This design was run with a modified .lib file in place of the original IHP SG13G2 PDK's. Gate delays, capacitances and power were changed (see the excerpt below), so these are not the results of the original IHP SG13G2. The PDK's .lef, .gds and wire RC files are unchanged.

$ cat config.mk
export PLATFORM = ihp-sg13g2
export DESIGN_NAME = rs_chien_search
export DESIGN_NICKNAME = d
export VERILOG_FILES = /design/src/rtl/rs_gf_pkg.sv /design/src/rtl/rs_gf_cmul.sv /design/src/rtl/rs_chien_search.sv
export SDC_FILE = /design/constraint.sdc
export NUM_CORES = 1
export LEC_CHECK = 0
export BUFFER_PORTS_ARGS = -buffer_cell sg13g2_buf_2
export CORE_ASPECT_RATIO = 0.7
export CORE_MARGIN = 30
export CORE_UTILIZATION = 40
export CTS_CLUSTER_DIAMETER = 200
export DETAILED_ROUTE_END_ITERATION = 10
export LIB_FILES = /design/modified/sg13g2_stdcell_typ_1p20V_25C.lib
export SLEW_MARGIN = 20
export SYNTH_ARGS = -nofsm -noshare
export SYNTH_HDL_FRONTEND = slang
export SYNTH_SLANG_ARGS = --single-unit
$ cat constraint.sdc
create_clock -name clk -period 1.83 [get_ports clk]
set_input_delay 0.2745 -clock clk [delete_from_list [all_inputs] [get_ports clk]]
set_output_delay 0.2745 -clock clk [all_outputs]
set_load 0.05 [all_outputs]
$ cat src/rtl/rs_gf_pkg.sv
// Shared GF(256) definitions for the RS(6,2) decoder: field constants, symbol type,
// Chien search FSM states and constant-multiply helper.
package rs_gf_pkg;

    localparam logic [8:0] GF_POLY    = 9'h11D;
    localparam logic [7:0] ALPHA_INV1 = 8'h8E;
    localparam logic [7:0] ALPHA_INV2 = 8'h47;
    localparam logic [7:0] ALPHA_INV3 = 8'hAD;
    localparam int         N_SYM      = 6;

    typedef logic [7:0] gf_t;

    typedef enum logic [1:0] {
        IDLE,
        SEARCH,
        FINISH
    } state_t;

    // Shift-and-add multiply; with one operand constant this folds to an XOR network.
    function automatic gf_t gf_mul(input gf_t a, input gf_t b);
        gf_t p;
        gf_t x;
        p = '0;
        x = a;
        for (int i = 0; i < 8; i++) begin
            if (b[i]) p = p ^ x;
            x = {x[6:0], 1'b0} ^ (x[7] ? GF_POLY[7:0] : 8'h00);
        end
        return p;
    endfunction

    function automatic logic [1:0] deg_of(input gf_t c1, input gf_t c2, input gf_t c3);
        if (c3 != '0)      return 2'd3;
        else if (c2 != '0) return 2'd2;
        else if (c1 != '0) return 2'd1;
        else               return 2'd0;
    endfunction

endpackage

$ cat src/rtl/rs_gf_cmul.sv
// Combinational GF(256) multiply of a symbol by a fixed constant CONST.
module rs_gf_cmul
    import rs_gf_pkg::*;
#(
    parameter gf_t CONST = 8'h01
) (
    input  gf_t a,
    output gf_t y
);

    assign y = gf_mul(a, CONST);

endmodule

$ cat src/rtl/rs_chien_search.sv
// Sequential Chien search over N positions of the RS(6,2) codeword, one position per clock.
// Optional macro CHIEN_EARLY_EXIT_EN stops the search once err_cnt reaches deg (deg > 0).
module rs_chien_search
    import rs_gf_pkg::*;
#(
    parameter int N = N_SYM
) (
    input  logic         clk,
    input  logic         rst_n,
    input  logic         start,
    input  logic [7:0]   s0,
    input  logic [7:0]   s1,
    input  logic [7:0]   s2,
    input  logic [7:0]   s3,
    output logic         busy,
    output logic         done,
    output logic [N-1:0] err_mask,
    output logic [2:0]   err_cnt,
    output logic [1:0]   deg,
    output logic         fail
);

    state_t       state, state_nxt;
    gf_t          r0, r1, r2, r3;
    gf_t          m1, m2, m3;
    gf_t          eval;
    logic [N-1:0] pos;
    logic         eval_zero;
    logic         stop;
    logic [2:0]   cnt_inc;

    rs_gf_cmul #(.CONST(ALPHA_INV1)) u_mul1 (.a(r1), .y(m1));
    rs_gf_cmul #(.CONST(ALPHA_INV2)) u_mul2 (.a(r2), .y(m2));
    rs_gf_cmul #(.CONST(ALPHA_INV3)) u_mul3 (.a(r3), .y(m3));

    // Term k holds s_k * alpha^(-k*j), so the XOR of all terms is sigma(alpha^-j).
    assign eval      = r0 ^ r1 ^ r2 ^ r3;
    assign eval_zero = (eval == '0);
    assign cnt_inc   = (err_cnt == 3'd7) ? 3'd7 : err_cnt + 3'd1;

`ifdef CHIEN_EARLY_EXIT_EN
    assign stop = pos[N-1] || (eval_zero && (deg != 2'd0) && (cnt_inc == {1'b0, deg}));
`else
    assign stop = pos[N-1];
`endif

    always_ff @(posedge clk or negedge rst_n) begin
        if (!rst_n) state <= IDLE;
        else        state <= state_nxt;
    end

    // NOTE: default first so every path assigns state_nxt and no latch is inferred.
    always_comb begin
        state_nxt = state;
        case (state)
            IDLE:    if (start) state_nxt = SEARCH;
            SEARCH:  if (stop)  state_nxt = FINISH;
            FINISH:  state_nxt = IDLE;
            default: state_nxt = IDLE;
        endcase
    end

    // NOTE: sequential state uses non-blocking assignments so all registers update together.
    always_ff @(posedge clk or negedge rst_n) begin
        if (!rst_n) begin
            r0       <= '0;
            r1       <= '0;
            r2       <= '0;
            r3       <= '0;
            pos      <= '0;
            busy     <= 1'b0;
            done     <= 1'b0;
            err_mask <= '0;
            err_cnt  <= '0;
            deg      <= '0;
            fail     <= 1'b0;
        end else begin
            done <= 1'b0;
            case (state)
                IDLE: begin
                    if (start) begin
                        r0       <= s0;
                        r1       <= s1;
                        r2       <= s2;
                        r3       <= s3;
                        deg      <= deg_of(s1, s2, s3);
                        err_mask <= '0;
                        err_cnt  <= '0;
                        pos      <= N'(1);
                        busy     <= 1'b1;
                    end
                end
                SEARCH: begin
                    if (eval_zero) begin
                        err_mask <= err_mask | pos;
                        err_cnt  <= cnt_inc;
                    end
                    r1  <= m1;
                    r2  <= m2;
                    r3  <= m3;
                    pos <= pos << 1;
                end
                FINISH: begin
                    fail <= (r0 == '0) || (err_cnt != {1'b0, deg});
                    busy <= 1'b0;
                    done <= 1'b1;
                end
                default: ;
            endcase
        end
    end

endmodule

$ cat ihp-sg13g2_excerpts/config.mk
# Some lines of ihp-sg13g2/config.mk
# The design's config.mk overrides what is set with ?=.
export DONT_USE_CELLS += \
sg13g2_lgcp_1 \
sg13g2_sighold \
sg13g2_slgcp_1 \
sg13g2_dfrbp_2
export MIN_ROUTING_LAYER    ?= Metal2
export MAX_ROUTING_LAYER    ?= Metal5
$ cat ihp-sg13g2_excerpts/tech.lef
# Some lines of ihp-sg13g2/lef/sg13g2_tech.lef
LAYER Metal1
  TYPE ROUTING ;
  DIRECTION HORIZONTAL ;
  PITCH 0.42 ;
  WIDTH 0.16 ;
END Metal1
LAYER Metal2
  TYPE ROUTING ;
  DIRECTION VERTICAL ;
  PITCH 0.48 ;
  WIDTH 0.20 ;
END Metal2
LAYER Metal3
  TYPE ROUTING ;
  DIRECTION HORIZONTAL ;
  PITCH 0.42 ;
  WIDTH 0.20 ;
END Metal3
LAYER Metal4
  TYPE ROUTING ;
  DIRECTION VERTICAL ;
  PITCH 0.48 ;
  WIDTH 0.20 ;
END Metal4
LAYER Metal5
  TYPE ROUTING ;
  DIRECTION HORIZONTAL ;
  PITCH 0.42 ;
  WIDTH 0.20 ;
END Metal5
# Some lines of ihp-sg13g2/lef/sg13g2_stdcell.lef
SITE CoreSite
  CLASS CORE ;
  SIZE 0.48 BY 3.78 ;
END CoreSite
$ cat ihp-sg13g2_excerpts/setRC.tcl
# Some lines of ihp-sg13g2/setRC.tcl
# Resistance in kohm and capacitance in pF, per um of wire. Final timing uses extracted values instead.
set_layer_rc -layer Metal2 -resistance 2.53519E-03 -capacitance 1.69121E-04
set_layer_rc -layer Metal3 -resistance 1.54329E-03 -capacitance 1.82832E-04
set_layer_rc -layer Metal4 -resistance 6.31424E-04 -capacitance 1.66454E-04
set_layer_rc -layer Metal5 -resistance 6.84051E-04 -capacitance 8.57431E-05
set_wire_rc -signal -resistance 2.07259E-03 -capacitance 1.73072E-04
set_wire_rc -clock -resistance 2.48603E-03 -capacitance 1.44812E-04
$ cat ihp-sg13g2_excerpts/modified/cells.lib
/* modified .lib: these are not the original PDK's values */
/* Excerpt of the modified library that the flow read. Cells: for some kinds of gate, the type with
   the most total area after synthesis of run 1. Some cells of the worst setup path after synthesis
   of run 1 are included. Some of that path's arcs have their delay table, with only the index
   points near the path's slews and loads. Where several tables fit an arc's edges, the slowest sets
   its delay; tables that set no delay on this path are left out. The other tables are samples, cut
   to their first index points. Everything else is left out. */
/* /design/modified/sg13g2_stdcell_typ_1p20V_25C.lib (modified) */
library (sg13g2_stdcell_typ_1p20V_25C) {
  delay_model : table_lookup;
  capacitive_load_unit (1,pf);
  leakage_power_unit : "1pW";
  time_unit : "1ns";
  voltage_unit : "1V";
  input_threshold_pct_fall : 50;
  input_threshold_pct_rise : 50;
  nom_voltage : 1.2;
  output_threshold_pct_fall : 50;
  output_threshold_pct_rise : 50;
  slew_lower_threshold_pct_fall : 20;
  slew_lower_threshold_pct_rise : 20;
  slew_upper_threshold_pct_fall : 80;
  slew_upper_threshold_pct_rise : 80;
  power_lut_template (POWER_7x7ds1) {
    variable_1 : input_transition_time;
    variable_2 : total_output_net_capacitance;
  }
  lu_table_template (TIMING_DELAY_7x7ds1) {
    variable_1 : input_net_transition;
    variable_2 : total_output_net_capacitance;
  }
  power_lut_template (passive_POWER_7x1ds1) {
    variable_1 : input_transition_time;
  }
  cell (sg13g2_a21oi_1) {
    area : 9.072;
    cell_leakage_power : 65.2519;
    pin (Y) {
      direction : "output";
      function : "!((A1*A2)+B1)";
      max_capacitance : 0.3;
      timing () {
        related_pin : "A1";
        timing_sense : negative_unate;
        timing_type : combinational;
        cell_rise (TIMING_DELAY_7x7ds1) {
          index_1 ("0.0186, 0.0966");
          index_2 ("0.001, 0.0234");
          values ( \
            "0.0600451, 0.22874", \
            "0.0929892, 0.270287" \
          );
        }
      }
    }
    pin (A1) {
      direction : "input";
      capacitance : 0.0020796;
    }
    pin (A2) {
      direction : "input";
      capacitance : 0.00210415;
    }
    pin (B1) {
      direction : "input";
      capacitance : 0.00198602;
    }
  }
  cell (sg13g2_and2_1) {
    area : 9.072;
    cell_leakage_power : 118.345;
    pin (X) {
      direction : "output";
      function : "(A*B)";
      max_capacitance : 0.3;
      timing () {
        related_pin : "A";
        timing_sense : positive_unate;
        timing_type : combinational;
        cell_rise (TIMING_DELAY_7x7ds1) {
          index_1 ("0.0186, 0.0966, 0.174");
          index_2 ("0.001, 0.0234, 0.039");
          values ( \
            "0.0702754, 0.143187, 0.189512", \
            "0.104396, 0.17834, 0.224584", \
            "0.126788, 0.201607, 0.248091" \
          );
        }
      }
    }
    pin (A) {
      direction : "input";
      capacitance : 0.00211032;
    }
    pin (B) {
      direction : "input";
      capacitance : 0.00210498;
    }
  }
  cell (sg13g2_buf_1) {
    area : 7.2576;
    cell_leakage_power : 60.6744;
    pin (X) {
      direction : "output";
      function : "A";
      max_capacitance : 0.3;
      timing () {
        related_pin : "A";
        timing_sense : positive_unate;
        timing_type : combinational;
        cell_rise (TIMING_DELAY_7x7ds1) {
          index_1 ("0.0186, 0.0966");
          index_2 ("0.001, 0.0234");
          values ( \
            "0.0680902, 0.157982", \
            "0.113675, 0.204442" \
          );
        }
      }
    }
    pin (A) {
      direction : "input";
      capacitance : 0.00219549;
    }
  }
  cell (sg13g2_dfrbpq_1) {
    area : 48.9888;
    cell_leakage_power : 306.31;
    pin (Q) {
      direction : "output";
      function : "IQ";
      max_capacitance : 0.3;
      timing () {
        related_pin : "CLK";
        timing_sense : non_unate;
        timing_type : rising_edge;
        cell_rise (TIMING_DELAY_7x7ds1) {
          index_1 ("0.0186, 0.0966, 0.174");
          index_2 ("0.001, 0.0234");
          values ( \
            "0.281362, 0.398801", \
            "0.348989, 0.467464", \
            "0.395194, 0.51345" \
          );
        }
      }
    }
    pin (CLK) {
      direction : "input";
      capacitance : 0.00293586;
      internal_power () {
        rise_power (passive_POWER_7x1ds1) {
          index_1 ("0.0186, 0.0966");
          values ( \
            "0.0122619, 0.0118332" \
          );
        }
      }
    }
    pin (D) {
      direction : "input";
      capacitance : 0.0015048;
    }
    pin (RESET_B) {
      direction : "input";
      capacitance : 0.00539186;
    }
    ff (IQ,IQN) {
      clear : "RESET_B'";
      clocked_on : "CLK";
      next_state : "D";
    }
  }
  cell (sg13g2_inv_1) {
    area : 5.4432;
    cell_leakage_power : 32.7617;
    pin (Y) {
      direction : "output";
      function : "!(A)";
      max_capacitance : 0.3;
      timing () {
        related_pin : "A";
        timing_sense : negative_unate;
        timing_type : combinational;
        cell_rise (TIMING_DELAY_7x7ds1) {
          index_1 ("0.0186, 0.0966, 0.174");
          index_2 ("0.001, 0.0234");
          values ( \
            "0.0232381, 0.0959335", \
            "0.0450117, 0.143938", \
            "0.055889, 0.181964" \
          );
        }
      }
    }
    pin (A) {
      direction : "input";
      capacitance : 0.00249468;
    }
  }
  cell (sg13g2_mux2_1) {
    area : 18.144;
    cell_leakage_power : 165.047;
    pin (X) {
      direction : "output";
      function : "(!S*A0)+(S*A1)";
      max_capacitance : 0.3;
      timing () {
        related_pin : "S";
        timing_sense : negative_unate;
        timing_type : combinational;
        when : "(A0 * !A1)";
        cell_rise (TIMING_DELAY_7x7ds1) {
          index_1 ("0.0966, 0.174, 0.3294");
          index_2 ("0.001, 0.0234");
          values ( \
            "0.224783, 0.329496", \
            "0.256055, 0.360728", \
            "0.300442, 0.405212" \
          );
        }
      }
      internal_power () {
        related_pin : "S";
        rise_power (POWER_7x7ds1) {
          index_1 ("0.0186, 0.0966, 0.174");
          index_2 ("0.001, 0.0234");
          values ( \
            "0.0125259, 0.0130512", \
            "0.0123999, 0.0128985", \
            "0.0123568, 0.0127577" \
          );
        }
      }
    }
    pin (A0) {
      direction : "input";
      capacitance : 0.00266933;
    }
    pin (A1) {
      direction : "input";
      capacitance : 0.00276923;
    }
    pin (S) {
      direction : "input";
      capacitance : 0.0048483;
    }
  }
  cell (sg13g2_nand2_1) {
    area : 7.2576;
    cell_leakage_power : 49.5598;
    pin (Y) {
      direction : "output";
      function : "!(A*B)";
      max_capacitance : 0.3;
    }
    pin (A) {
      direction : "input";
      capacitance : 0.00282821;
    }
    pin (B) {
      direction : "input";
      capacitance : 0.00291856;
    }
  }
  cell (sg13g2_nand3_1) {
    area : 9.072;
    pin (Y) {
      direction : "output";
      function : "!(A*B*C)";
      max_capacitance : 0.3;
      timing () {
        related_pin : "A";
        timing_sense : negative_unate;
        timing_type : combinational;
        cell_fall (TIMING_DELAY_7x7ds1) {
          index_1 ("0.174, 0.3294, 0.6408");
          index_2 ("0.001, 0.0234");
          values ( \
            "0.101904, 0.300272", \
            "0.128694, 0.370336", \
            "0.167609, 0.47801" \
          );
        }
      }
    }
    pin (A) {
      direction : "input";
      capacitance : 0.00282217;
    }
    pin (B) {
      direction : "input";
      capacitance : 0.0029493;
    }
    pin (C) {
      direction : "input";
      capacitance : 0.00291959;
    }
  }
  cell (sg13g2_nor4_1) {
    area : 10.8864;
    cell_leakage_power : 82.8023;
    pin (Y) {
      direction : "output";
      function : "!(A+B+C+D)";
      max_capacitance : 0.3;
    }
    pin (A) {
      direction : "input";
      capacitance : 0.00283741;
    }
    pin (B) {
      direction : "input";
      capacitance : 0.00285285;
    }
    pin (C) {
      direction : "input";
      capacitance : 0.00282371;
    }
    pin (D) {
      direction : "input";
      capacitance : 0.00269096;
    }
  }
  cell (sg13g2_nor4_2) {
    area : 21.7728;
    pin (Y) {
      direction : "output";
      function : "!(A+B+C+D)";
      max_capacitance : 0.6;
      timing () {
        related_pin : "B";
        timing_sense : negative_unate;
        timing_type : combinational;
        cell_rise (TIMING_DELAY_7x7ds1) {
          index_1 ("0.0186, 0.0966");
          index_2 ("0.001, 0.0468");
          values ( \
            "0.121298, 0.434578", \
            "0.15022, 0.465015" \
          );
        }
      }
    }
    pin (A) {
      direction : "input";
      capacitance : 0.00547094;
    }
    pin (B) {
      direction : "input";
      capacitance : 0.0054313;
    }
    pin (C) {
      direction : "input";
      capacitance : 0.00538846;
    }
    pin (D) {
      direction : "input";
      capacitance : 0.00525727;
    }
  }
  cell (sg13g2_o21ai_1) {
    area : 9.072;
    cell_leakage_power : 58.2544;
    pin (Y) {
      direction : "output";
      function : "!((A1+A2)*B1)";
      max_capacitance : 0.3;
      timing () {
        related_pin : "A1";
        timing_sense : negative_unate;
        timing_type : combinational;
        cell_rise (TIMING_DELAY_7x7ds1) {
          index_1 ("0.0186, 0.0966");
          index_2 ("0.001, 0.0234");
          values ( \
            "0.116973, 0.391347", \
            "0.16686, 0.448056" \
          );
        }
      }
    }
    pin (A1) {
      direction : "input";
      capacitance : 0.00289953;
    }
    pin (A2) {
      direction : "input";
      capacitance : 0.00287292;
    }
    pin (B1) {
      direction : "input";
      capacitance : 0.00276028;
    }
  }
  cell (sg13g2_or2_1) {
    area : 9.072;
    cell_leakage_power : 91.916;
    pin (X) {
      direction : "output";
      function : "(A+B)";
      max_capacitance : 0.3;
      timing () {
        related_pin : "A";
        timing_sense : positive_unate;
        timing_type : combinational;
        cell_rise (TIMING_DELAY_7x7ds1) {
          index_1 ("0.0186, 0.0966");
          index_2 ("0.001, 0.0234");
          values ( \
            "0.102024, 0.221437", \
            "0.16929, 0.289651" \
          );
        }
      }
    }
    pin (A) {
      direction : "input";
      capacitance : 0.00249344;
    }
    pin (B) {
      direction : "input";
      capacitance : 0.00232009;
    }
  }
  cell (sg13g2_xnor2_1) {
    area : 14.5152;
    cell_leakage_power : 81.8021;
    pin (Y) {
      direction : "output";
      function : "!(A^B)";
      max_capacitance : 0.3;
      timing () {
        related_pin : "B";
        timing_sense : non_unate;
        timing_type : combinational;
        cell_fall (TIMING_DELAY_7x7ds1) {
          index_1 ("0.0186, 0.0966, 0.174");
          index_2 ("0.001, 0.0234, 0.039");
          values ( \
            "0.0479772, 0.157604, 0.231241", \
            "0.0776602, 0.199602, 0.27422", \
            "0.0958213, 0.235384, 0.313466" \
          );
        }
      }
      internal_power () {
        related_pin : "B";
        rise_power (POWER_7x7ds1) {
          index_1 ("0.0186, 0.0966, 0.174");
          index_2 ("0.001, 0.0234, 0.039");
          values ( \
            "0.0128865, 0.012833, 0.0125406", \
            "0.0123403, 0.0125957, 0.0125336", \
            "0.0123493, 0.0126183, 0.0125292" \
          );
        }
      }
    }
    pin (A) {
      direction : "input";
      capacitance : 0.0059591;
    }
    pin (B) {
      direction : "input";
      capacitance : 0.00539361;
    }
  }
  cell (sg13g2_xor2_1) {
    area : 14.5152;
    pin (X) {
      direction : "output";
      function : "(A^B)";
      max_capacitance : 0.3;
      timing () {
        related_pin : "A";
        timing_sense : positive_unate;
        timing_type : combinational;
        when : "!B";
        cell_rise (TIMING_DELAY_7x7ds1) {
          index_1 ("0.0966, 0.174, 0.3294");
          index_2 ("0.001, 0.0234");
          values ( \
            "0.125007, 0.278103", \
            "0.153654, 0.306023", \
            "0.195884, 0.347416" \
          );
        }
      }
    }
    pin (A) {
      direction : "input";
      capacitance : 0.00608999;
    }
    pin (B) {
      direction : "input";
      capacitance : 0.00544375;
    }
  }
}
(results with the modified .lib)
* Use of the excerpt's cells after synthesis of run 1
** Cells by type
- dfrbpq_1 :: count 54, area of all instances 2645.4 sq um
- mux2_1 :: count 32, area of all instances 580.6 sq um
- xnor2_1 :: count 23, area of all instances 333.8 sq um
- xor2_1 :: count 16, area of all instances 232.2 sq um
- a21oi_1 :: count 17, area of all instances 154.2 sq um
- o21ai_1 :: count 17, area of all instances 154.2 sq um
- nand2_1 :: count 17, area of all instances 123.4 sq um
- inv_1 :: count 18, area of all instances 98.0 sq um
- nor4_1 :: count 9, area of all instances 98.0 sq um
- buf_1 :: count 8, area of all instances 58.1 sq um
- and2_1 :: count 5, area of all instances 45.4 sq um
- nor4_2 :: count 1, area of all instances 21.8 sq um
- nand3_1 :: count 2, area of all instances 18.1 sq um
- or2_1 :: count 1, area of all instances 9.1 sq um
- other types (13) :: count 49, area of all instances 507.5 sq um
- all cells :: count 269, area of all instances 5079.8 sq um

* Slew, load and delay along the worst setup path after synthesis of run 1
OpenSTA, ideal clock, no wires.
** Launch
- Path kind :: register -> register
- Clock arrival at the launching flip-flop :: 0.0000 ns
** Arc by arc
- dfrbpq_1 :: pins CLK -> Q, transitions rise -> rise, input transition 0.0000 ns, output load 0.0151 pF, cell delay 0.3392 ns, output arrival 0.3392 ns
- xor2_1 :: pins A -> X, transitions rise -> rise, input transition 0.1285 ns, output load 0.0054 pF, cell delay 0.1670 ns, output arrival 0.5061 ns
- xnor2_1 :: pins B -> Y, transitions rise -> fall, input transition 0.0927 ns, output load 0.0054 pF, cell delay 0.1003 ns, output arrival 0.6064 ns
- nor4_2 :: pins B -> Y, transitions fall -> rise, input transition 0.0679 ns, output load 0.0190 pF, cell delay 0.2634 ns, output arrival 0.8699 ns
- nand3_1 :: pins A -> Y, transitions rise -> fall, input transition 0.2519 ns, output load 0.0130 pF, cell delay 0.2337 ns, output arrival 1.1035 ns
- mux2_1 :: pins S -> X, transitions fall -> rise, input transition 0.1950 ns, output load 0.0015 pF, cell delay 0.2644 ns, output arrival 1.3679 ns
** End of the path
- Data arrival time :: 1.3679 ns
- Data required time :: 1.6093 ns
- Slack :: 0.2414 ns

(results with the modified .lib)
==> results of run 1 <==
## flip-flops by register name, summed over array words and instances (netlist names)
name / flops
busy: 1
r3: 8
r1: 8
done: 1
r0: 8
fail: 1
state: 2
err_cnt: 3
err_mask: 6
pos: 6
deg: 2
r2: 8
## power groups by stage
| stage | logic, uW | registers, uW | clock network (uW) |
|---|---|---|---|
| finish | 2440 | 2770 | 530 |
| global route | 2610 | 2810 | 570 |
| CTS | 2420 | 2770 | 540 |
| detailed placement | 2390 | 2810 | 0 |
| global placement | 2380 | 2790 | 0 |
| floorplan | 1770 | 2820 | 0 |
## critical path, stage by stage, from the launching register on
cell and delay, ps:
dfrbpq_1 400, nand2b_1 250, buf_1 340, mux2_1 340, mux2_1 200
## final timing paths
| kind | from | end | slack [ps] |
|---|---|---|---|
| min | s3[0] | r3[0]$_DFFE_PN0P_ | 210 |
| max | state[1]$_DFFE_PN0P_ | r3[6]$_DFFE_PN0P_ | 100 |
| max reg2reg | state[1]$_DFFE_PN0P_ | r3[6]$_DFFE_PN0P_ | 100 |
| min reg2reg | err_mask[1]$_DFFE_PN0P_ | err_mask[1]$_DFFE_PN0P_ | 500 |
| min in group asynchronous | rst_n | err_cnt[2]$_DFFE_PN0P_ | 300 |
| max in group asynchronous | rst_n | r1[0]$_DFFE_PN0P_ | 830 |
## Yosys cell counts
cell | number | area (sq um)
a21oi_1 | 17 | 154
buf_1 | 8 | 58.1
a22oi_1 | 13 | 141
nand2_1 | 17 | 123
and2_1 | 5 | 45.4
nand3_1 | 2 | 18.1
buf_8 | 1 | 23.6
nor2_1 | 7 | 50.8
a21o_1 | 3 | 38.1
and4_1 | 1 | 14.5
nand4_1 | 4 | 43.5
nand2b_1 | 7 | 63.5
a221oi_1 | 1 | 14.5
or2_1 | 1 | 9.07
xor2_1 | 16 | 232
nor3_2 | 1 | 16.3
nor2_2 | 1 | 10.9
nor4_2 | 1 | 21.8
inv_1 | 18 | 98.0
o21ai_1 | 17 | 154
dfrbpq_1 | 54 | 2650
mux2_1 | 32 | 581
nor4_1 | 9 | 98.0
nor3_1 | 3 | 27.2
xnor2_1 | 23 | 334
buf_2 | 3 | 27.2
nor2b_1 | 4 | 36.3
## per-layer routing
metal   vias to the layer above  global-route usage  share of wire
Metal5                        -                   0         0.0041
Metal4                        8            0.000736          0.019
Metal3                       57              0.0893           0.50
Metal2                     1003               0.106           0.47
Metal1                     1149                   -              -
## repair_timing
| action | 4_1_cts | 5_1_grt |
|---|---|---|
| setup buffers | 2 | 0 |
| endpoints found under the setup margin | 3 | 8 |
| hold buffers | 0 | 0 |
| resized for setup | 0 | 4 |
| pin swaps | 1 | 0 |
## kinds of logic after synthesis
family                    after synthesis  synth area share
xor gates and xnor gates               39             0.111
muxes                                  32             0.114
buffers and inverters                  30            0.0407
AOI/OAI and AO/OA                      51            0.0988
and+or+nand+nor                        63             0.114
DFF                                    54             0.521
## per-stage QoR
step           utilization  total power, uW
2_1_floorplan            -             4590
3_3_place_gp         0.471             5170
3_5_place_dp         0.471             5200
4_1_cts              0.485             5730
5_1_grt              0.486             5990
6_report             0.486             5730
## final cells by class
type	count	share of cell area
Sequential cell	54	0.447
Multi-Input combinational cell	185	0.377
Inverter	18	0.0165
Clock buffer	11	0.0251
Timing Repair Buffer	89	0.135
==> results.py, run 1 <==
metrics = {
    "run_status": {
        "status": "finished, final reports clean",
    },
    "routing": {
        "vias": 2217,
        "drt-initial-drc-count": 96,
        "metal4_length_um": 204,
        "metal2Wirelength_mm": 5.16,
        "drtAntennaViolNets": 0,
        "wl_per_cell_um": 30.6,
        "drc": 0,
        "drt_wl_total_mm": 10.9,
        "detail_route.vias_per_cell": 6.21,
        "dr_wl_metal3_mm": 5.51,
        "drtPass1Iterations": 5,
    },
    "worst_setup_path": {
        "crit_path_start_kind": "register",
        "r2r_cells": 4,
        "critPathMaxFanout": 7,
        "path_class": "reg2reg",
        "arrival_ps": 1870,
        "crit_required_ps": 1970,
        "cp-end-kind": "register",
    },
    "sta": {
        "setup_tns_ps": 0,
        "hold_violations": 0,
        "period_needed_ps": 1730,
        "worst_slack_ps": 96.9,
        "fin_skew_ps": 12.5,
        "setup_viol": 0,
        "max_slew_margin": 0.864,
        "grt_setup_unrepaired": "false",
        "tightestPinTransition_ps": 340,
        "slew_violations": 0,
        "post-route-period-util": 0.947,
        "drv_fanout": 0,
        "max_freq_mhz": 577,
        "whs_ps": 210,
    },
    "placement": {
        "preCtsSetupSlack_ps": -36.1,
        "dp_hpwl_mm": 8.76,
        "place_congestion": 0.514,
        "port_buffers": 48,
        "placedCellCount": 344,
        "placed_area_sq_mm": 0.00575,
    },
    "floorplan": {
        "die-area_sq_mm": 0.0300,
        "io_pins": 49,
        "fp.dieW_um": 195,
        "die_h_um": 154,
        "rows": 24,
        "tap_cells": 0,
        "start_util": 0.417,
        "core_area_sq_mm": 0.0122,
    },
    "synth": {
        "syn_inst": 269,
        "ys_ff_latch": 54,
        "yosysWarnings": 1,
        "avgSynthCellArea_sq_um": 18.9,
        "ys_types": 27,
        "seq_area_frac_synth": 0.521,
        "syn-num-nets": 304,
        "synth_area_sq_mm": 0.00508,
    },
    "cts": {
        "cts_tree": "built",
        "htree_num_levels": 3,
        "clk_latency_ps": 350,
        "root_buffer": "buf_4",
        "numCtsBuffers": 9,
        "cts.path.max_buffers": 2,
        "clk_pin_slew_worst_paths_ps": 80,
        "cts.sinks": 54,
    },
    "grt": {
        "grt_usage": 0.0486,
        "grt_max_degree": 9,
        "grt-ovfl-total": 0,
        "grt_pass1_vias": 2372,
        "grt_pass1_wl_mm": 16.5,
        "grt_antenna_before_repair": 0,
    },
    "cells_and_area": {
        "fin_area_sq_mm": 0.00593,
        "layout_commonest_cell": "buf_2",
        "nets": 392,
        "fillers": 722,
        "seq_area_sq_mm": 0.00265,
        "num_antenna_cells": 0,
        "stdcell_count": 357,
        "final_cell_mix": "55 x buf_2, 52 x dfrbpq_1, 32 x mux2_1, 32 x buf_1, 23 x xnor2_1",
        "multi_input_area_sq_mm": 0.00223,
        "area_growth_pct": 16.7,
        "drive_gt1_frac": 0.207,
    },
    "pwr": {
        "p_per_area_mw_per_mm2": 967,
        "ir_drop_mv": 5.54,
        "p_int_uw": 4180,
        "p_clk_frac": 0.092,
        "switching_power_uw": 1550,
        "power.leakage_uw": 0.196,
        "switching_share": 0.271,
        "pwr-share-comb": 0.425,
        "seqPwrFrac": 0.483,
    },
    "run": {
        "max_cap_violations": 0,
    },
    "hold_path": {
        "hold_class": "in2reg",
        "hold_depth": 3,
    },
}
No activity file was read; power rests on OpenSTA's default activity.
==> run 2: changes to the inputs <==
--- a/config.mk
+++ b/config.mk
@@ -8,10 +8,11 @@
 export BUFFER_PORTS_ARGS = -buffer_cell sg13g2_buf_2
 export CORE_ASPECT_RATIO = 0.7
 export CORE_MARGIN = 30
-export CORE_UTILIZATION = 40
+export CORE_UTILIZATION = 56
 export CTS_CLUSTER_DIAMETER = 200
 export DETAILED_ROUTE_END_ITERATION = 10
 export LIB_FILES = /design/modified/sg13g2_stdcell_typ_1p20V_25C.lib
+export PLACE_DENSITY = 0.81
 export SLEW_MARGIN = 20
 export SYNTH_ARGS = -nofsm -noshare
 export SYNTH_HDL_FRONTEND = slang
(results with the modified .lib)
==> run 2 against run 1 <==
Net effect: maximum frequency increased by 2.1%; via count fell by 0.77%; wire length fell by 3.1%; critical endpoint is now err_cnt[1]$_DFFE_PN0P_; critical path depth grew 1; worst hold slack improved by 13 ps; cell area decreased by 0.61%; clock skew down 2.3 ps; clock power is 2% lower.
==> results.py, run 2 (synthesis gave the netlist of run 1 again) <==
metrics = {
    "sta": {
        "fin_skew_ps": 10.2,
        "max_freq_mhz": 589,
        "slew_violations": 0,
        "setup_tns_ps": 0,
        "setup_viol": 0,
        "hold_violations": 0,
        "period_needed_ps": 1700,
        "whs_ps": 223,
        "post-route-period-util": 0.928,
        "max_slew_margin": 0.860,
        "drv_fanout": 0,
        "tightestPinTransition_ps": 350,
    },
    "cells_and_area": {
        "fillers": 447,
        "fin_area_sq_mm": 0.00589,
        "num_antenna_cells": 0,
        "multi_input_area_sq_mm": 0.00223,
        "drive_gt1_frac": 0.221,
        "area_growth_pct": 16.0,
        "layout_commonest_cell": "buf_2",
        "final_cell_mix": "55 x buf_2, 47 x dfrbpq_1, 32 x mux2_1, 29 x buf_1, 23 x xnor2_1",
        "seq_area_sq_mm": 0.00266,
        "nets": 388,
    },
    "worst_setup_path": {
        "crit_required_ps": 1920,
        "cp-endpoint": "err_cnt[1]$_DFFE_PN0P_",
        "path_class": "reg2reg",
        "critPathMaxFanout": 8,
        "cp_top_family": "simple AND/OR/NAND/NOR gates",
        "path_buf_inv": 1,
        "cp-end-kind": "register",
        "r2r_start": "state[0]$_DFFE_PN0P_",
        "r2r_end": "err_cnt[1]$_DFFE_PN0P_",
        "crit_path_start_kind": "register",
        "cp_cell_sequence": "nand2b_1 -> buf_1 -> a21o_1 -> and4_1 -> nor4_1",
        "critical_path.max_stage_delay_ps": 480,
        "r2r_cells": 5,
        "slowest_stage": "dfrbpq_1",
        "rrSetupSlack_ps": 130,
        "arrival_ps": 1790,
        "path_depth": 5,
        "crit_path_start": "state[0]$_DFFE_PN0P_",
    },
    "grt": {
        "grt_antenna_before_repair": 0,
        "grt_usage": 0.0581,
        "grt_max_degree": 9,
        "grt-ovfl-total": 0,
        "grt_pass1_vias": 2322,
        "grt_pass1_wl_mm": 15.9,
    },
    "floorplan": {
        "rows": 21,
        "core_area_sq_mm": 0.00899,
        "die_h_um": 140,
        "io_pins": 49,
        "fp.dieW_um": 174,
        "start_util": 0.565,
        "die-area_sq_mm": 0.0243,
        "tap_cells": 0,
    },
    "placement": {
        "dp_hpwl_mm": 8.66,
        "placed_area_sq_mm": 0.00571,
        "place_congestion": 0.529,
        "port_buffers": 48,
    },
    "routing": {
        "drtAntennaViolNets": 0,
        "drt-initial-drc-count": 111,
        "vias": 2200,
        "drc": 0,
        "dr_wl_metal3_mm": 5.03,
        "drt_wl_total_mm": 10.6,
        "detail_route.vias_per_cell": 6.23,
        "metal2Wirelength_mm": 5.30,
        "drtPass1Iterations": 4,
        "metal4_length_um": 250,
        "wl_per_cell_um": 30.0,
    },
    "cts": {
        "cts_tree": "built",
        "clk_latency_ps": 350,
        "numCtsBuffers": 9,
        "cts.hold.buffers_added": 0,
        "cts.path.max_buffers": 2,
        "cts.sinks": 54,
        "htree_num_levels": 3,
        "clk_pin_slew_worst_paths_ps": 70,
        "root_buffer": "buf_4",
    },
    "pwr": {
        "power.leakage_uw": 0.111,
        "p_clk_frac": 0.091,
        "pwr-share-comb": 0.420,
        "p_per_area_mw_per_mm2": 972,
        "switching_share": 0.272,
        "seqPwrFrac": 0.490,
        "ir_drop_mv": 8.95,
        "switching_power_uw": 1560,
        "power_uw": 5730,
        "p_int_uw": 4170,
    },
    "run": {
        "max_cap_violations": 0,
    },
    "run_status": {
        "status": "finished, final reports clean",
    },
    "hold_path": {
        "hold_class": "in2reg",
    },
}
run 2: cell count changes in the layout (fill, tap and decap cells not counted):
cell / before / now
dfrbpq_2: 2 / 7
buf_8: 3 / 2
dfrbpq_1: 52 / 47
buf_1: 32 / 29
run 2: how the worst min path moves through the flow:
stage	from	endpoint	slack, ps	cells past startpoint
after floorplan	s3[0]	r3[0]$_DFFE_PN0P_	440	2
after global placement	err_mask[1]$_DFFE_PN0P_	err_mask[1]$_DFFE_PN0P_	470	2
after detailed placement	err_mask[0]$_DFFE_PN0P_	err_mask[0]$_DFFE_PN0P_	480	2
after CTS	s0[3]	r0[3]$_DFFE_PN0P_	210	2
after global routing	s0[6]	r0[6]$_DFFE_PN0P_	190	2
final	s0[3]	r0[3]$_DFFE_PN0P_	220	2
run 2: timing repair:
item                       4_1_cts  5_1_grt
setup endpoints to repair        0        9
resized for setup                0        9
setup buffers                    0        1
run 2: routing by layer:
metal	vias up	global-route usage	share of wire
Metal1	1139	-	-
Metal2	1017	0.133	0.50
Metal3	44	0.102	0.48
Metal4	0	0	0.024
Metal5	-	0	0
run 2: through the flow:
stage / setup slack [ps] / cells / util
after detailed placement: 61.0 / 341 / 0.635
after global placement: 167 / 341 / 0.635
after global routing: -2.49 / 353 / 0.655
after CTS: 61.0 / 352 / 0.651
after floorplan: 241 / 269 / -
final: 132 / 353 / 0.655
run 2: final cells by class:
class,count,share of cell area
repair buffers,85,0.128
inverters,18,0.0166
flip-flops and latches,54,0.451
multi-input cells,185,0.379
clock buffers,11,0.0253
run 2: power groups by stage:
| stage | Clock [uW] | Combinational [uW] | Sequential, uW |
|---|---|---|---|
| 4_1_cts | 524 | 2360 | 2790 |
| 3_3_place_gp | 0 | 2280 | 2810 |
| 2_1_floorplan | 0 | 1770 | 2820 |
| 6_report | 518 | 2400 | 2800 |
| 3_5_place_dp | 0 | 2350 | 2830 |
| 5_1_grt | 561 | 2580 | 2840 |
run 2: worst register-to-register path, stage by stage (launching register included):
cell      delay, ps
dfrbpq_1        480
nand2b_1        240
buf_1           280
a21o_1          200
and4_1          100
nor4_1          150
==> run 3: changes to the inputs <==
--- a/config.mk
+++ b/config.mk
@@ -16,4 +16,5 @@
 export SLEW_MARGIN = 20
 export SYNTH_ARGS = -nofsm -noshare
 export SYNTH_HDL_FRONTEND = slang
+export SYNTH_HIERARCHICAL = 1
 export SYNTH_SLANG_ARGS = --single-unit
(results with the modified .lib)
==> run 3 against run 2 <==
Net effect: utilization shrank 0.21 points; combinational power shrank 4%; via count grew 5.5%; sequential share of layout area shrank 0.11 points; worst setup slack lost 27 ps; register-to-register slack lost 30 ps; count of clock-buffer cells in the layout is the same; critical path depth grew 1; synthesized cell count grew 14%; critical path type unchanged; maximum frequency shrank 1.6%; sequential power is essentially flat.
==> results.py, run 3 <==
metrics = {
    "run_status": {
        "status": "finished, final reports clean",
    },
    "synth": {
        "synth_top_area_share": 0.515,
        "avgSynthCellArea_sq_um": 16.8,
        "syn-num-nets": 341,
        "seq_area_frac_synth": 0.515,
        "synth.area.top_cells": "dfrbpq_1 51%, xnor2_1 7.1%, nand2_1 6.1%",
        "ys_types": 27,
        "synthTopCellsByCount": "54 x dfrbpq_1, 43 x nand2_1, 32 x o21ai_1",
        "yosysMostFrequentCell": "dfrbpq_1",
        "synth_area_sq_mm": 0.00514,
        "ys_ff_latch": 54,
        "yosysWarnings": 6,
        "synthFlopType": "dfrbpq_1",
        "syn_inst": 306,
        "yosys.area.top_type": "dfrbpq_1",
    },
    "cts": {
        "cts_tree": "built",
        "clk_pin_slew_worst_paths_ps": 70,
        "root_buffer": "buf_4",
        "cts.hold.buffers_added": 0,
        "cts.path.max_buffers": 2,
        "numCtsBuffers": 9,
        "htree_num_levels": 3,
        "clk_latency_ps": 330,
        "cts.sinks": 54,
    },
    "floorplan": {
        "rows": 21,
        "io_pins": 49,
        "tap_cells": 0,
        "die-area_sq_mm": 0.0245,
        "fp.dieW_um": 175,
        "core_area_sq_mm": 0.00907,
        "start_util": 0.567,
        "die_h_um": 140,
    },
    "sta": {
        "setup_viol": 0,
        "drv_fanout": 0,
        "whs_ps": 252,
        "max_slew_margin": 0.869,
        "post-route-period-util": 0.943,
        "max_freq_mhz": 580,
        "hold_violations": 0,
        "setup_tns_ps": 0,
        "worst_slack_ps": 105,
        "period_needed_ps": 1730,
        "slew_violations": 0,
        "fin_skew_ps": 10.6,
        "tightestPinTransition_ps": 327,
    },
    "cells_and_area": {
        "area_growth_pct": 15.2,
        "num_antenna_cells": 0,
        "layout_commonest_cell": "buf_2",
        "multi_input_area_sq_mm": 0.00223,
        "final_cell_mix": "57 x buf_2, 43 x nand2_1, 43 x dfrbpq_1, 32 x o21ai_1, 31 x buf_1",
        "nets": 415,
        "fillers": 451,
        "final_core_util": 0.653,
        "stdcell_count": 380,
        "drive_gt1_frac": 0.224,
        "seq_area_sq_mm": 0.00267,
    },
    "placement": {
        "port_buffers": 48,
        "preCtsSetupSlack_ps": 11.7,
        "placedCellCount": 367,
        "dp_hpwl_mm": 8.33,
        "place_congestion": 0.505,
    },
    "grt": {
        "grt_antenna_before_repair": 0,
        "grt_pass1_vias": 2386,
        "grt_usage": 0.0561,
        "grt-ovfl-total": 0,
        "grt_max_degree": 9,
        "grt_pass1_wl_mm": 15.7,
    },
    "routing": {
        "routed.top_layer": "Metal4",
        "wl_per_cell_um": 27.9,
        "metal2Wirelength_mm": 5.48,
        "metal4_length_um": 319,
        "vias": 2322,
        "dr_wl_metal3_mm": 4.79,
        "drt_wl_total_mm": 10.6,
        "detail_route.vias_per_cell": 6.11,
        "drtAntennaViolNets": 0,
        "drt-initial-drc-count": 122,
        "drtPass1Iterations": 4,
        "drc": 0,
    },
    "run": {
        "max_cap_violations": 0,
    },
    "worst_setup_path": {
        "slowest_stage": "dfrbpq_1",
        "arrival_ps": 1790,
        "critPathMaxFanout": 8,
        "critical_path.max_stage_delay_ps": 420,
        "crit_path_start_kind": "register",
        "crit_required_ps": 1900,
        "cp_top_family": "flip-flops",
        "cp-end-kind": "register",
        "critical_path.most_common_cell": "xnor2_1",
        "path_buf_inv": 1,
        "cp_cell_sequence": "xnor2_1 -> xnor2_1 -> nor4_2 -> nand3_1 -> buf_4 -> o21ai_1",
        "rrSetupSlack_ps": 100,
        "path_class": "reg2reg",
    },
    "pwr": {
        "pwr-share-comb": 0.411,
        "switching_share": 0.269,
        "p_clk_frac": 0.090,
        "p_int_uw": 4110,
        "ir_drop_mv": 9.76,
        "seqPwrFrac": 0.499,
        "p_per_area_mw_per_mm2": 950,
        "power.leakage_uw": 0.112,
        "switching_power_uw": 1510,
    },
    "hold_path": {
        "hold_class": "in2reg",
    },
}
## run 3: cell types whose count changed after synthesis, sizes merged, moves of 6 or more
cell    delta
a21oi     +10
and2      +23
buf       +15
mux2      -23
nand2     +26
nand2b     -6
nor2       -6
o21ai     +15
## run 3: power groups by stage
stage	clock [uW]	sequential, uW	combinational (uW)
after floorplan	0	2840	1670
after global placement	0	2790	2190
after detailed placement	0	2810	2220
after CTS	516	2770	2240
after global routing	555	2840	2510
final	508	2810	2310
## run 3: layer usage
layer / up-vias / global-route usage
Metal5: - / 0
Metal4: 0 / 0.000365
Metal3: 66 / 0.0955
Metal2: 1056 / 0.133
Metal1: 1200 / -
## run 3: repair_timing
action | 4_1_cts | 5_1_grt
setup endpoints to repair | 5 | 29
pin swaps | 0 | 1
gates resized for setup | 1 | 18
setup buffers | 0 | 2
## run 3: layout make-up
type,count,area share
timing repair buffer,90,0.137
clock buffer,11,0.0251
multi-input combinational,212,0.376
inverter,13,0.0119
sequential,54,0.450
## run 3: metrics by stage
stage	instance area [sq um]	total power (uW)
6_report	5920	5630
5_1_grt	5920	5900
4_1_cts	5860	5530
3_5_place_dp	5710	5030
3_3_place_gp	5710	4980
2_1_floorplan	5140	4500
## run 3: path summary, 6_finish.rpt
| path | start | endpoint | depth (start not counted) |
|---|---|---|---|
| max reg2reg | r3[3]$_DFFE_PN0P_ | err_mask[2]$_DFFE_PN0P_ | 6 |
| min reg2reg | pos[5]$_DFFE_PN0P_ | state[1]$_DFFE_PN0P_ | 1 |
| max | r3[3]$_DFFE_PN0P_ | err_mask[2]$_DFFE_PN0P_ | 6 |
| min in group asynchronous | rst_n | r2[0]$_DFFE_PN0P_ | 1 |
| min | s0[7] | r0[7]$_DFFE_PN0P_ | 2 |
| max in group asynchronous | rst_n | done$_DFF_PN0_ | 3 |
## run 3: cell families after synthesis
logic type	count (synthesis)	share of synthesized area
muxes	9	0.0321
DFF	54	0.515
buffers and inverters	40	0.0540
xor gates and xnor gates	42	0.119
AOI/OAI and AO/OA	69	0.126
and+or+nand+nor	92	0.154
